==> config.mk <==
export PLATFORM = ihp-sg13g2
export DESIGN_NAME = pc_fetch_ctrl
export DESIGN_NICKNAME = d
export VERILOG_FILES = /design/src/rtl/pc_fetch_ctrl.sv
export SDC_FILE = /design/constraint.sdc
export NUM_CORES = 1
export LEC_CHECK = 0
export BUFFER_PORTS_ARGS = -buffer_cell sg13g2_buf_2
export CAP_MARGIN = 30
export CORE_MARGIN = 20
export CORE_UTILIZATION = 35
export CTS_CLUSTER_DIAMETER = 150
export DETAILED_ROUTE_END_ITERATION = 7
export GPL_TIMING_DRIVEN = 1
export PLACE_DENSITY = 0.66
export SETUP_SLACK_MARGIN = 0.02
export SYNTH_ARGS = -nofsm -noshare
export SYNTH_HDL_FRONTEND = slang
export SYNTH_SLANG_ARGS = --single-unit
export TNS_END_PERCENT = 1
==> constraint.sdc <==
create_clock -name Clk -period 3.2 [get_ports Clk]
set_input_delay 0.64 -clock Clk [delete_from_list [all_inputs] [get_ports Clk]]
set_output_delay 0.64 -clock Clk [all_outputs]
set_load 0.05 [all_outputs]
==> src/rtl/pc_fetch_ctrl.sv <==
// Program-counter fetch controller: post-reset hold, request/stall FSM,
// a one-entry pending redirect buffer and squash-aware fetch completion.
module pc_fetch_ctrl #(
    parameter logic [31:0] RESET_VECTOR = 32'h0000_0000,
    parameter int unsigned HOLD_CYCLES  = 2
) (
    input  logic        Clk,
    input  logic        Rst,
    input  logic        Stall,
    input  logic        Redirect,
    input  logic [31:0] RedirectAddr,
    input  logic        ReqReady,
    output logic        ReqValid,
    output logic [31:0] ReqAddr,
    output logic [31:0] PCPlus4,
    output logic        FetchValid,
    output logic [31:0] FetchPC,
    output logic        AlignErr
);

    localparam logic [1:0] ST_HOLD    = 2'd0;
    localparam logic [1:0] ST_REQ     = 2'd1;
    localparam logic [1:0] ST_STALLED = 2'd2;
    localparam logic [3:0] HOLD_LAST  = 4'(HOLD_CYCLES - 1);

    logic [1:0]  state_q, state_d;
    logic [3:0]  hold_cnt_q, hold_cnt_d;
    logic [31:0] pc_q, pc_d;
    logic        pend_valid_q, pend_valid_d;
    logic [31:0] pend_addr_q, pend_addr_d;
    logic        fetch_valid_q, fetch_valid_d;
    logic [31:0] fetch_pc_q, fetch_pc_d;
    logic        align_err_q, align_err_d;

    logic [31:0] redir_tgt;
    logic [31:0] pc_plus4;
    logic [31:0] resume_tgt;
    logic        handshake;

    assign redir_tgt  = {RedirectAddr[31:2], 2'b00};
    assign pc_plus4   = pc_q + 32'd4;
    assign handshake  = ReqValid && ReqReady;
    // A redirect seen on the resume edge itself is newer than anything buffered.
    assign resume_tgt = Redirect ? redir_tgt : (pend_valid_q ? pend_addr_q : pc_q);

    always_comb begin
        state_d       = state_q;
        hold_cnt_d    = hold_cnt_q;
        pc_d          = pc_q;
        pend_valid_d  = pend_valid_q;
        pend_addr_d   = pend_addr_q;
        fetch_valid_d = 1'b0;
        fetch_pc_d    = fetch_pc_q;
        align_err_d   = Redirect && (RedirectAddr[1:0] != 2'b00);

        // Capture by default; the branches below consume the buffer when PC moves.
        if (Redirect) begin
            pend_valid_d = 1'b1;
            pend_addr_d  = redir_tgt;
        end

        case (state_q)
            ST_HOLD: begin
                hold_cnt_d = hold_cnt_q + 4'd1;
                if (hold_cnt_q == HOLD_LAST) begin
                    pc_d         = resume_tgt;
                    pend_valid_d = 1'b0;
                    state_d      = Stall ? ST_STALLED : ST_REQ;
                end
            end
            ST_REQ: begin
                if (handshake) begin
                    if (Redirect)
                        pc_d = redir_tgt;
                    else if (pend_valid_q)
                        pc_d = pend_addr_q;
                    else
                        pc_d = pc_plus4;
                    pend_valid_d  = 1'b0;
                    fetch_valid_d = !Redirect;
                    fetch_pc_d    = pc_q;
                    if (Stall)
                        state_d = ST_STALLED;
                end
            end
            ST_STALLED: begin
                if (!Stall) begin
                    pc_d         = resume_tgt;
                    pend_valid_d = 1'b0;
                    state_d      = ST_REQ;
                end
            end
            default: state_d = ST_HOLD;
        endcase
    end

    always_ff @(posedge Clk or negedge Rst) begin
        if (!Rst) begin
            state_q       <= ST_HOLD;
            hold_cnt_q    <= 4'd0;
            pc_q          <= RESET_VECTOR;
            pend_valid_q  <= 1'b0;
            pend_addr_q   <= 32'd0;
            fetch_valid_q <= 1'b0;
            fetch_pc_q    <= 32'd0;
            align_err_q   <= 1'b0;
        end else begin
            state_q       <= state_d;
            hold_cnt_q    <= hold_cnt_d;
            pc_q          <= pc_d;
            pend_valid_q  <= pend_valid_d;
            pend_addr_q   <= pend_addr_d;
            fetch_valid_q <= fetch_valid_d;
            fetch_pc_q    <= fetch_pc_d;
            align_err_q   <= align_err_d;
        end
    end

    assign ReqValid   = (state_q == ST_REQ);
    assign ReqAddr    = pc_q;
    assign PCPlus4    = pc_plus4;
    assign FetchValid = fetch_valid_q;
    assign FetchPC    = fetch_pc_q;
    assign AlignErr   = align_err_q;

endmodule

Word level (Yosys, flattened, before mapping)
Cells that the tools add are included.
{ "word_totals": {"register_bits": 103, "out_inout_bits": 99, "word_cells": 47} }
{ "classes": {"n_addsub": 2, "eq_ne": 7, "mux": 21, "n_reduce_logical": 9} }
{ "ops": {"columns": ["cell", "n"], "rows": [
  ["32-bit 2-to-1 mux", 7],
  ["32-bit case mux with 3 select lines", 1],
  ["32-bit by 3-bit adder with 32-bit output, second input constant", 1],
  ["2-bit 2-to-1 mux", 5],
  ["4-bit AND reduction", 2],
  ["1-bit 2-to-1 mux", 6],
  ["2-bit != test, second input constant", 3],
  ["2-bit case mux with 3 select lines", 1],
  ["4-bit by 1-bit adder with 4-bit output, second input constant", 1],
  ["4-bit by 1-bit == test with 1-bit output, second input constant", 1],
  ["1-bit case mux with 3 select lines", 1],
  ["3-bit nonzero test", 1],
  ["2-bit by 1-bit == test with 1-bit output, second input constant", 1],
  ["2-bit == test, second input constant", 1],
  ["1-bit logical AND", 2],
  ["2-bit logical NOT", 1],
  ["2-bit by 1-bit != test with 1-bit output, second input constant", 1],
  ["2-bit AND reduction", 1],
  ["2-bit nonzero test", 1],
  ["1-bit logical NOT", 1]
]} }

Depth between registers and ports, before layout
Gate-level depths: netlist of run 1.
{ "logic_depth": {"word_depth": 5, "mapped_depth": 9, "mapped_depth_nobuf": 5} }

Worst setup path after synthesis of run 1
OpenSTA, ideal clock, no wires.
{ "synth_path": {"path_type": "register to output", "from": "register pc_q[12] (netlist: ReqAddr[12])", "to": "output PCPlus4[29]", "arrival_ns": 1.608, "required_ns": 2.560, "setup_slack_ns": 0.952, "stages_incl_launch_ff": 9, "path_buffers": 4, "path_cell_list": "dfrbpq_1 > buf_8 > nand4_1 > buf_2 > nor4_2 > buf_8 > buf_2 > nand4_1 > xnor2_1"} }
{ "synth_via": {"elab_chain_cells": 1} }
{ "synth_lines": {"columns": ["item", "line_no", "text"], "rows": [
  ["start: declaration", "28", "logic [31:0] pc_q, pc_d;"],
  ["start signal: assignment", "110", "pc_q <= pc_d;"],
  ["32-bit by 3-bit adder with 32-bit output", "41", "assign pc_plus4 = pc_q + 32'd4;"],
  ["end: declaration", "15", "output logic [31:0] PCPlus4,"]
]} }
Every way passes these cells.

Worst setup path after layout of run 1
{ "layout_path": {"from": "register pc_q[14] (netlist: ReqAddr[14])", "to": "output PCPlus4[20]"} }
The elaborated chain is that of the path after synthesis.

==> summary by stage, run 1 <==
Placed design
Prior to clock tree synthesis, the placed netlist has a worst setup slack of 735.5 ps. The post-place instance area is 0.01062 mm2. At the end of routability-driven placement, the weighted congestion stood at 0.5395. The number of port buffers is 129.

The detailed placement HPWL is 17.50 mm. After detailed placement, the design holds a cell count of 659.

Cells and area
The utilization after layout is 42.63%. The post-layout net count is 715. Summing all non-filler instances in the final layout gives an area of 0.01144 mm2.

The count of inserted antenna diode cells is 0. The fraction of layout instances using a drive strength above 1 is 22.35%. The filler cell count in the final layout is 1,646. Relative to the synthesized area, the layout overhead comes to 19.14%. The count of cells in the finished layout, fillers not included, comes to 689.

Synthesis
Sorting the synthesized cells by area gives the leading types as dfrbpq_1, mux2_1, o21ai_1. A synthesized cell averages 18.26 um2. The area share of the largest cell type after synthesis is 50.50%.

The count of unique library cells instantiated by Yosys is 32. The number of cells produced by synthesis is 526. The portion of the post-synthesis area used by sequential elements is 50.50%. For this run, the number of Yosys warnings is 1. The netlist area before placement is 0.009604 mm2.

The number of storage elements in the synthesis netlist is 99. The cell taking the most area after synthesis is dfrbpq_1. The most used flip-flop cell after synthesis is dfrbpq_1.

Clock tree
The TritonCTS clock tree is done. The worst-case clock buffer depth is 2. The number of setup buffers added after CTS is 0. The total clock buffers created by CTS is 17. The total number of clock tree sinks is 99. Clock-pin slew was measured on the worst setup and hold paths at 30 ps. In this run the number of H-tree levels came out at 4.

The number of resized instances in the post-cts repair step is 0. The cell sitting at the root of the clock tree is a buf_8. The clock reaches the later pin of the worst-skew pair after 300 ps. Hold repair after CTS inserted 0 buffers.

Setup path
The worst setup path is captured at an output pin. The largest fanout on the critical path is 8. The maximum single-stage delay on the critical path is 440 ps. The top cell family by delay on the critical path is simple AND/OR/NAND/NOR gates. The classification of the worst setup path is register to output pin.

Data on the critical path is required at its endpoint by 2560 ps. For this design, the slowest cell found on the critical path is nor4_2. STA classifies the critical path startpoint as a register.

The number of buffer and inverter stages on the critical path is 3. The most used cell along the critical path is buf_1. Tracing the worst setup path back leads to its startpoint at ReqAddr[14]$_DFFE_PN0P_. The worst reg-to-reg path cell count is 8. The endpoint of the most critical register-to-register path is ReqAddr[24]$_DFFE_PN0P_. The worst reg-to-reg setup slack is 1240 ps. The data arrival time of the critical path is 2130 ps. The reg-to-reg startpoint is ReqAddr[14]$_DFFE_PN0P_. The signal on the critical path passes through nand4_1 -> nor4_2 -> buf_1 -> buf_1 -> nand2_1 -> xnor2_1 -> buf_2.

Hold path
The worst hold path begins at FetchPC[14]$_DFFE_PN0P_. The depth of the worst hold-timing path is 2. The end of the worst hold path is FetchPC[14]$_DFFE_PN0P_.

The path class of the lowest-slack min-delay path is register to register.

Route
After detailed routing, the average wire length per cell comes to 31.96 um. The average via count per standard cell is 6.543. The post-route DRC violation count is 0.

Once detail routing completed, the nets flagged for antenna violations numbered 0. The routed via count is 4,508. After the first detailed-routing iteration, the DRC count stood at 302. After detailed routing, the total wire length is 22.02 mm. The length of the first detailed-routing pass in iterations is 4.

Flow run
The tool flagged a number of max-cap violations equal to 0.

Die
The floorplan core area is 0.02684 mm2. The flow inserted 0 tap cells. The area of the die is 0.04229 mm2. The number of standard-cell rows in the floorplan is 43. The chip width is 205.6 um. The I/O pin total is 136. The die span in y is 205.6 um. For this configuration, the core starts out at a cell density of 35.78%.

Power
The static leakage power is 1027 nW. The internal portion of the total power is 3.773 mW. In this run, the combinational gates consume 39.5% of the power.

The switching power summed over all nets is 2.312 mW. The maximum vdd drop is 7.366 mV. The sequential share of power is 41.6%.

For this design the ratio of total power to cell area is 531.9 mW/mm2. The portion of total power attributed to the clock network is 18.9%. Net switching is 37.99% of the power.

Global routing
The global-route usage over all layers is 7.034%. The number of antenna violations at the first check in global routing is 0. The first-pass GRT wire length is 33.62 mm. The via count of the first global-routing pass is 4,685. Entering global routing, the biggest net connects 17 pins. The total grt overflow is 0.

Timing
The hold violation count in the final report is 0. Headroom to the max-slew limit came out at 82.48%. The transition at the pin with the smallest max-transition slack is 439.4 ps. The number of endpoints failing setup at the final stage is 0. The worst-case clock skew is 2.693 ps. The maximum operating frequency is 360.7 MHz. Subtracting the final worst setup slack from the clock period gives 2772 ps. The max-slew violation total from the final report is 0.

Setup repair after global routing left no endpoint under its margin. The number of max-fanout violations in the final report is 1. After layout, the worst path uses 86.64% of the clock period.

The total negative slack is 0 ps. Once routing completed, OpenROAD measured the worst setup slack at 427.7 ps.

Outcome
The final reports fail on max-fanout violations. The run finished, with violations left.
[metal layers]
metal	GRT usage, %	part of all wire (%)	vias up	wire, um
Metal1	-	-	2243	-
Metal4	0.03188	2.2	2	494
Metal5	0	0.023	-	5
Metal3	11.77	47	91	10400
Metal2	16.89	50	2172	11120
[cell usage after synthesis, drive strengths merged (9+ instances only)]
cell type  number
nor4           12
xnor2          26
nand3          10
dfrbpq         99
buf            67
o21ai          56
and4            9
inv            16
mux2           52
a22oi          13
nor2           25
a221oi         23
and2           17
nand2          29
a21oi          17
nand4          13
nor3           11
[worst reg2reg max path, delay by kind of cell, from the launching register on]
| family | cells | stage delay (ps) |
|---|---|---|
| flip-flops | 1 | 260 |
| AND/OR/NAND/NOR | 2 | 740 |
| AO/OA/AOI/OAI | 3 | 250 |
| buffers and inverters | 3 | 590 |
[final cells by class]
class / count / area [um2] / share of cell area [%]
flip-flops and latches: 99 / 4850 / 42.39
clock inverters: 13 / 70.76 / 0.6185
multi-input cells: 343 / 3984 / 34.82
inverters: 16 / 87.09 / 0.7612
clock buffers: 17 / 749.3 / 6.549
tie cells: 6 / 43.55 / 0.3806
repair buffers: 195 / 1657 / 14.48
[worst max path at each step]
stage	to	cells past startpoint
after floorplan	PCPlus4[29]	8
after global routing	PCPlus4[20]	7
after detailed placement	PCPlus4[20]	7
after CTS	PCPlus4[20]	7
after global placement	PCPlus4[23]	7
final	PCPlus4[20]	7
[logic make-up (layout without fill, tap and decap cells)]
family                 count (synthesis)  after routing  share of synthesized area [%]
AO/OA/AOI/OAI                        115            115                          12.63
XOR/XNOR                              33             33                          4.988
buffers and inverters                 83            241                          7.935
flip-flops                            99             99                          50.50
multiplexers                          52             52                          9.825
other                                  1              6                        0.07558
AND/OR/NAND/NOR                      143            143                          14.04
[power by group through the flow]
stage	clock network [mW]	registers, mW	logic [mW]
floorplan	0	3.00	1.31
global placement	0	2.52	2.40
detailed placement	0	2.54	2.42
CTS	1.17	2.53	2.43
global route	1.21	2.57	2.58
finish	1.15	2.53	2.40
[metrics by stage]
step	power (mW)	hold slack [ps]
finish	6.086	282.9
floorplan	4.307	258.4
CTS	6.131	285.2
global placement	4.923	268.4
detailed placement	4.964	275.9
global route	6.367	299.4
[state kept, by name, summed over array words and instances, names as in the netlist]
name	cells
AlignErr	1
FetchPC	30
FetchValid	1
ReqAddr	30
hold_cnt_q	4
pend_addr_q	30
pend_valid_q	1
state_q	2
[layout by cell type (no fill, tap or decap), types with 5 or more instances in the layout]
cell type	netlist	final
a221oi_1	23	23
a21o_1	6	6
nor3_1	10	10
and3_1	5	5
nand3_1	10	10
tielo	1	6
nor4_1	11	11
nor2_1	24	24
and2_1	17	17
o21ai_1	56	56
nand2_1	29	29
a21oi_1	17	17
a22oi_1	13	13
buf_2	15	133
xor2_1	7	7
and4_1	9	9
buf_16	0	16
nand4_1	13	13
mux2_1	52	52
dfrbpq_1	99	99
buf_1	41	62
xnor2_1	26	26
inv_1	16	29
Note: power is estimated with default switching activity, not from simulation.
==> run 2, diff against run 1 <==
--- a/config.mk
+++ b/config.mk
@@ -5,14 +5,14 @@
 export SDC_FILE = /design/constraint.sdc
 export NUM_CORES = 1
 export LEC_CHECK = 0
-export BUFFER_PORTS_ARGS = -buffer_cell sg13g2_buf_2
 export CAP_MARGIN = 30
 export CORE_MARGIN = 20
 export CORE_UTILIZATION = 35
 export CTS_CLUSTER_DIAMETER = 150
 export DETAILED_ROUTE_END_ITERATION = 7
+export DONT_BUFFER_PORTS = 1
 export GPL_TIMING_DRIVEN = 1
-export PLACE_DENSITY = 0.66
+export PLACE_DENSITY = 0.6
 export SETUP_SLACK_MARGIN = 0.02
 export SYNTH_ARGS = -nofsm -noshare
 export SYNTH_HDL_FRONTEND = slang
==> run 2 against run 1 <==
Against the previous run: the flow still finishes with violations (max-fanout violations); cell count down 20%; die area unchanged; via count down 13%; worst setup slack worse by 35 ps; first-iteration DRC count down 45%; fmax down 1.2%; sequential cell count unchanged; critical endpoint is now PCPlus4[15]; highest routed layer is now Metal4.
==> summary by stage, run 2 (synthesis results as in run 1) <==
Global routing
The number of antenna violations at the first check in global routing came to 0 (unchanged). The via count of the first global-routing pass is 4,104 (-12%). The pin count of the biggest net entering global routing is 100 (+83). The Metal2 global-route usage is 15.88% (-1.0 points). The global-route usage over all layers is 6.651% (-0.38 points). The first-pass GRT wire length is 30.96 mm (-7.9%).

The total grt overflow is 0 (unchanged). The Metal3 track demand over resource is 11.23% (-0.55 points). The layer flagged by global routing as most heavily used is Metal2. The global routing Metal4 resource utilization is 0% (-0.032 points).

Cells and area
The fraction of layout instances using a drive strength above 1 is 4.159% (-18 points). The library cells used most frequently in the layout, excluding fill and tap cells, are dfrbpq_1, buf_1, o21ai_1. The synthesis-to-layout area growth is 6.442%. The filler cell count in the final layout came to 1,659 (+0.79%). The count of inserted antenna diode cells is 0 (unchanged). The final standard cell area without fillers came to 0.01022 mm2 (-11%). The post-layout net count is 579 (-19%). The utilization after layout is 38.09% (-4.5 points). The final instance count without filler cells is 553 (-20%). The most common library cell in the layout ignoring fill and taps is dfrbpq_1.

Power
The static leakage power is 1097 nW (+6.8%). The overall power was 5.741 mW (-5.7%). The maximum vdd drop came to 4.207 mV (-43%). The power per cell area is 561.6 mW/mm2 (+5.6%).

Setup path
The critical path is of the register to output pin type. STA classifies the critical path endpoint as an output pin. The highest-delay cell along the critical path is xor2_1. The startpoint identified for the worst register-to-register timing path is ReqAddr[16]$_DFFE_PN0P_.

In this run the critical register-to-register path is captured at ReqAddr[31]$_DFFE_PN0P_. The required time of the critical path is 2560 ps (about the same). The worst reg-to-reg setup slack is 1300 ps (+60 ps). The maximum single-stage delay on the critical path is 410 ps (-30 ps).

The cell that appears most often on the critical path is buf_1. The critical path goes through nand4_1 -> buf_1 -> buf_1 -> nor3_1 -> and4_1 -> xor2_1. The data arrival time of the critical path came to 2170 ps (+40 ps). The largest fanout on the critical path is 7 (-1).

The worst setup path is launched from a register. The worst reg-to-reg path cell count is 6 (-2).

Timing
The number of max-fanout violations in the final report came to 1 (unchanged). The setup slack after layout was 393.0 ps (-34.67 ps). The part of the cycle the worst path needs came to 87.72% (+1.1 points). The hold violation count in the final report is 0 (unchanged). The final worst hold slack is 297.2 ps (+14.27 ps). The transition at the pin with the smallest max-transition slack is 561.2 ps (+121.8 ps). The maximum operating frequency is 356.3 MHz (-1.2%). The relative max-transition margin is 77.62% (-4.9 points). The number of endpoints failing setup at the final stage is 0 (unchanged). The total negative slack is 0 ps (unchanged). The max-slew violation total from the final report is 0 (unchanged).

The worst-case clock skew is 4.932 ps (+2.238 ps). Setup repair after global routing left no endpoint under its margin. The post-route minimum period came to 2807 ps (+34.67 ps).

Placed design
The detailed placement HPWL is 15.55 mm (-11%). The post-place instance area was 0.009402 mm2 (-11%). The pre-CTS worst setup slack is 662.8 ps (-72.75 ps). The number of port buffers is 0 (-100%).

The placed instance count is 523 (-21%). The weighted congestion at the end of routability-driven global placement was 0.5518 (+2.3%).

Route
The average via count per standard cell is 7.083 (+8.3%). The wire length reported by the detailed router is 20.89 mm (-5.1%). The first-iteration detailed-routing DRC count is 166 (-45%). The amount of wire on Metal3 after detailed routing is 10.11 mm (-2.8%). The post-route DRC violation count is 0 (unchanged). The remaining number of nets flagged by the antenna check after routing is 0 (unchanged).

The routed length per placed instance is 37.78 um (+18%). The sum of routed wire segments on Metal2 is 10.59 mm (-4.8%). The routed via count is 3,917 (-13%). The wire length on Metal4 is 200 um (-60%). The length of the first detailed-routing pass in iterations is 4 (unchanged).

Clock tree
The total number of H-tree levels is 4 (unchanged). The number of post-CTS setup repair buffers is 0 (unchanged). TritonCTS built the clock tree. The latest clock arrival within the worst-skew pair is 300 ps (about the same).

The number of resized instances in the post-cts repair step is 0 (unchanged). The number of buffers added to fix hold violations after cts is 0 (unchanged). The total number of clock tree sinks is 99 (unchanged).

The post-CTS clock slew at the launch and capture registers of the worst setup and hold paths came to 30 ps (about the same). The worst-case clock buffer depth is 2 (unchanged). The root buffer selected by CTS is buf_8. The total clock buffers created by CTS is 17 (unchanged).

Die
The floorplan core area is 0.02684 mm2 (unchanged). The die span in y is 205.6 um (unchanged). The number of standard-cell rows in the floorplan is 43 (unchanged). The area of the die is 0.04229 mm2 (unchanged). The initial cell density of the core was 35.78% (unchanged). The I/O pin total is 136 (unchanged). The chip width is 205.6 um (unchanged). The number of tap cells inserted was 0 (unchanged).

Hold path
The startpoint identified for the worst hold timing path is hold_cnt_q[3]$_DFFE_PN0P_. The worst hold path terminates at hold_cnt_q[3]$_DFFE_PN0P_. The depth of the worst hold-timing path is 1 (-1). The min-delay analysis places its worst path in the category register to register.

Outcome
The checks that failed: max-fanout violations. The run finished, with violations left.

Flow run
The number of maximum-capacitance violations is 0 (unchanged).
==> run 2: how the worst max path moves through the flow <==
| stage | endpoint | slack (ps) | cells past startpoint | start |
|---|---|---|---|---|
| 2_1_floorplan | PCPlus4[29] | 950 | 8 | ReqAddr[12]$_DFFE_PN0P_ |
| 3_3_place_gp | PCPlus4[15] | 690 | 6 | ReqAddr[4]$_DFFE_PN0P_ |
| 3_5_place_dp | PCPlus4[15] | 660 | 6 | ReqAddr[4]$_DFFE_PN0P_ |
| 4_1_cts | PCPlus4[15] | 330 | 6 | ReqAddr[4]$_DFFE_PN0P_ |
| 5_1_grt | PCPlus4[15] | 200 | 6 | ReqAddr[4]$_DFFE_PN0P_ |
| 6_report | PCPlus4[15] | 390 | 6 | ReqAddr[4]$_DFFE_PN0P_ |
==> run 2: worst max-delay path, delay by kind of cell (launching register included) <==
| kind | cells | cell delay (ps) |
|---|---|---|
| XOR/XNOR | 1 | 410 |
| buffers and inverters | 2 | 290 |
| flip-flops | 1 | 380 |
| AND/OR/NAND/NOR | 3 | 780 |
==> run 2: layout make-up <==
cell class | count | area (um2) | share of cell area (%)
flip-flops and latches | 99 | 4850 | 47.44
multi-input cells | 343 | 3984 | 38.98
clock buffers | 17 | 749.3 | 7.331
repair buffers | 59 | 437.3 | 4.278
inverters | 16 | 87.09 | 0.8520
clock inverters | 13 | 70.76 | 0.6922
tie cells | 6 | 43.55 | 0.4260
==> run 2: report_power, final <==
part	internal (mW)	switching (mW)
Clock	0.761	0.396
Sequential	2.28	0.706
Combinational	0.482	1.12
Total	3.52	2.22
==> run 2: metal layers <==
metal	part of all wire, %	vias to the layer above
Metal5	0	-
Metal2	51	1890
Metal4	0.96	0
Metal3	48	50
Metal1	-	1977
==> run 3, diff against run 2 <==
--- a/config.mk
+++ b/config.mk
@@ -12,8 +12,7 @@
 export DETAILED_ROUTE_END_ITERATION = 7
 export DONT_BUFFER_PORTS = 1
 export GPL_TIMING_DRIVEN = 1
-export PLACE_DENSITY = 0.6
-export SETUP_SLACK_MARGIN = 0.02
+export SETUP_SLACK_MARGIN = 0.5
 export SYNTH_ARGS = -nofsm -noshare
 export SYNTH_HDL_FRONTEND = slang
 export SYNTH_SLANG_ARGS = --single-unit
==> run 3 against run 2 <==
Against the previous run: cell count up 0.54%; highest routed layer is now Metal5; final area increased by 0.57%; critical path depth unchanged; worst setup slack better by 160 ps; register-to-register slack better by 70 ps; hold slack got worse by 13 ps; utilization is 0.22 points higher; the flow still finishes with violations (max-fanout violations); combinational power barely moved; critical path type unchanged; global-route usage about the same; clock-buffer cell count did not move; sequential share of layout area decreased by 0.20 points.
==> summary by stage, run 3 (synthesis results as in run 1) <==
Outcome
The flow ran to the end, but the final reports show violations. The checks that failed: max-fanout violations.

Flow run
The number of maximum-capacitance violations came to 0 (unchanged).

Setup path
STA classifies the critical path endpoint as an output pin. The maximum single-stage delay on the critical path was 310 ps (-100 ps). The number of buffer and inverter stages on the critical path was 2 (unchanged).

The largest fanout on the critical path is 8 (+1). The required time of the critical path is 2560 ps (about the same). The startpoint kind of the worst setup timing path is a register. Walking the worst path, the cells encountered are and4_1 -> and4_1 -> buf_1 -> nand4_1 -> xnor2_1 -> buf_1. The kind of cell with the highest combined delay along the critical path is simple AND/OR/NAND/NOR gates. The highest-delay cell along the critical path is and4_1. The data arrival time of the critical path came to 2000 ps (-170 ps). The worst setup path is of the register to output pin kind.

Clock tree
The post-CTS clock slew at the launch and capture registers of the worst setup and hold paths is 30 ps (about the same). The worst-case clock buffer depth came to 2 (unchanged). The number of buffers added to fix hold violations after cts is 0 (unchanged). The latest clock arrival within the worst-skew pair is 300 ps (about the same). The TritonCTS clock tree is done. The total number of H-tree levels is 4 (unchanged). The total number of clock tree sinks is 99 (unchanged). The root buffer selected by CTS is buf_8.

The total clock buffers created by CTS is 17 (unchanged).

Die
The initial cell density of the core is 35.78% (unchanged). The number of tap cells inserted is 0 (unchanged). The area of the die is 0.04229 mm2 (unchanged).

The I/O pin total came to 136 (unchanged). The die span in y was 205.6 um (unchanged). The number of standard-cell rows in the floorplan is 43 (unchanged).

The floorplan core area is 0.02684 mm2 (unchanged). The chip width is 205.6 um (unchanged).

Route
The amount of wire on Metal3 after detailed routing was 9.775 mm (-3.3%). The first-iteration detailed-routing DRC count is 239 (+44%). The wire length on Metal4 is 447 um (+120%). The wire length reported by the detailed router was 20.67 mm (-1.1%). The length of the first detailed-routing pass in iterations is 4 (unchanged). The average via count per standard cell was 7.113 (+0.43%). The routed via count is 3,955 (+0.97%). The remaining number of nets flagged by the antenna check after routing came to 0 (unchanged). The routed length per placed instance is 37.18 um (-1.6%).

The post-route DRC violation count is 0 (unchanged). The sum of routed wire segments on Metal2 is 10.42 mm (-1.5%). The top routing layer in use is Metal5.

Cells and area
The top cell types in the final layout, fill and taps aside, are dfrbpq_1, o21ai_1, buf_1. The library cell used most frequently in the layout, excluding fill and tap cells, is dfrbpq_1. Compared with the post-synthesis result, the final layout area differs by 7.047%. The final standard cell area without fillers was 0.01028 mm2 (+0.57%). The final instance count without filler cells was 556 (+0.54%). The filler cell count in the final layout is 1,655 (-0.24%). The count of inserted antenna diode cells is 0 (unchanged). The post-layout net count is 582 (+0.52%). The fraction of layout instances using a drive strength above 1 is 5.755% (+1.6 points).

Timing
The worst-case clock skew was 6.613 ps (+1.681 ps). The maximum operating frequency is 378.4 MHz (+6.2%). The number of max-fanout violations in the final report came to 1 (unchanged). The post-route minimum period is 2643 ps (-164.1 ps).

The relative max-transition margin came to 78.44% (+0.82 points). The hold violation count in the final report is 0 (unchanged). The max-slew violation total from the final report is 0 (unchanged). The part of the cycle the worst path needs came to 82.59% (-5.1 points). The transition at the pin with the smallest max-transition slack is 540.6 ps (-20.58 ps).

The final worst hold slack was 283.7 ps (-13.48 ps). Setup repair after global routing could not meet its margin everywhere. The number of endpoints failing setup at the final stage came to 0 (unchanged). The total negative slack was 0 ps (unchanged).

Power
The static leakage power is 1096 nW (about the same). The overall power is 5.724 mW (-0.31%). The maximum vdd drop came to 10.82 mV (+160%).

The power per cell area is 556.7 mW/mm2 (-0.87%).

Placed design
The weighted congestion at the end of routability-driven global placement was 0.5417 (-1.8%). The detailed placement HPWL is 15.37 mm (-1.1%). The post-place instance area is 0.009391 mm2 (-0.12%). The placed instance count was 520 (-0.57%). The number of port buffers came to 0 (unchanged).

Global routing
The number of antenna violations at the first check in global routing is 0 (unchanged). The total grt overflow was 0 (unchanged). The global-route usage over all layers came to 6.611% (-0.039 points). The first-pass GRT wire length is 31.05 mm (+0.30%). The pin count of the biggest net entering global routing is 100 (unchanged). The via count of the first global-routing pass is 4,117 (+0.32%).

Hold path
The path class of the lowest-slack min-delay path is register to register.
[run 3: cell count changes in the layout (fill, tap and decap cells not counted), sizes merged]
cell,delta
buf,+3
[run 3: path summary, 6_finish.rpt]
check | to | slack (ps) | startpoint | cells past startpoint
worst max register to register | ReqAddr[16]$_DFFE_PN0P_ | 1370 | state_q[0]$_DFFE_PN0P_ | 8
worst min register to register | hold_cnt_q[3]$_DFFE_PN0P_ | 280 | hold_cnt_q[3]$_DFFE_PN0P_ | 1
min in group asynchronous | pend_addr_q[29]$_DFFE_PN0P_ | 440 | Rst | 0
max in group asynchronous | ReqAddr[25]$_DFFE_PN0P_ | 2650 | Rst | 0
worst max-delay path | PCPlus4[31] | 560 | ReqAddr[20]$_DFFE_PN0P_ | 6
worst min-delay path | hold_cnt_q[3]$_DFFE_PN0P_ | 280 | hold_cnt_q[3]$_DFFE_PN0P_ | 1
[run 3: per-layer routing]
metal   vias to the layer above  track usage (%)
Metal5                        -                0
Metal2                     1881            15.75
Metal1                     1979                -
Metal3                       93            11.09
Metal4                        2           0.1275
[run 3: layout make-up]
| cell class | instances | area, um2 | share of cell area [%] |
|---|---|---|---|
| multi-input combinational | 343 | 3992 | 38.83 |
| tie | 6 | 43.55 | 0.4236 |
| inverter | 16 | 87.09 | 0.8472 |
| clock buffer | 17 | 749.3 | 7.289 |
| timing repair buffer | 62 | 480.8 | 4.677 |
| sequential | 99 | 4857 | 47.25 |
| clock inverter | 13 | 70.76 | 0.6883 |
[run 3: report_power, final]
group,internal (mW),total [mW],switching [mW]
sequential,2.28,2.98,0.702
combinational,0.476,1.59,1.11
clock,0.761,1.15,0.390
[run 3: timing repair]
item                       in CTS  in global routing
resized for setup               4                  1
setup buffers                   5                  1
pin swaps                       3                  2
setup endpoints to repair      16                  9
[run 3: stage by stage]
| stage | setup slack, ps | utilization (%) |
|---|---|---|
| 2_1_floorplan | 951.6 | - |
| 5_1_grt | 419.8 | 38.30 |
| 3_3_place_gp | 693.1 | 34.99 |
| 6_report | 557.1 | 38.30 |
| 3_5_place_dp | 643.2 | 34.99 |
| 4_1_cts | 464.1 | 38.25 |
[run 3: worst reg2reg max path: stages, from the launching register on]
cell	delay (ps)
dfrbpq_1	250
nor2b_2	340
nand2_1	250
buf_1	210
buf_1	180
buf_1	140
nor4_1	140
a221oi_1	70
o21ai_1	110
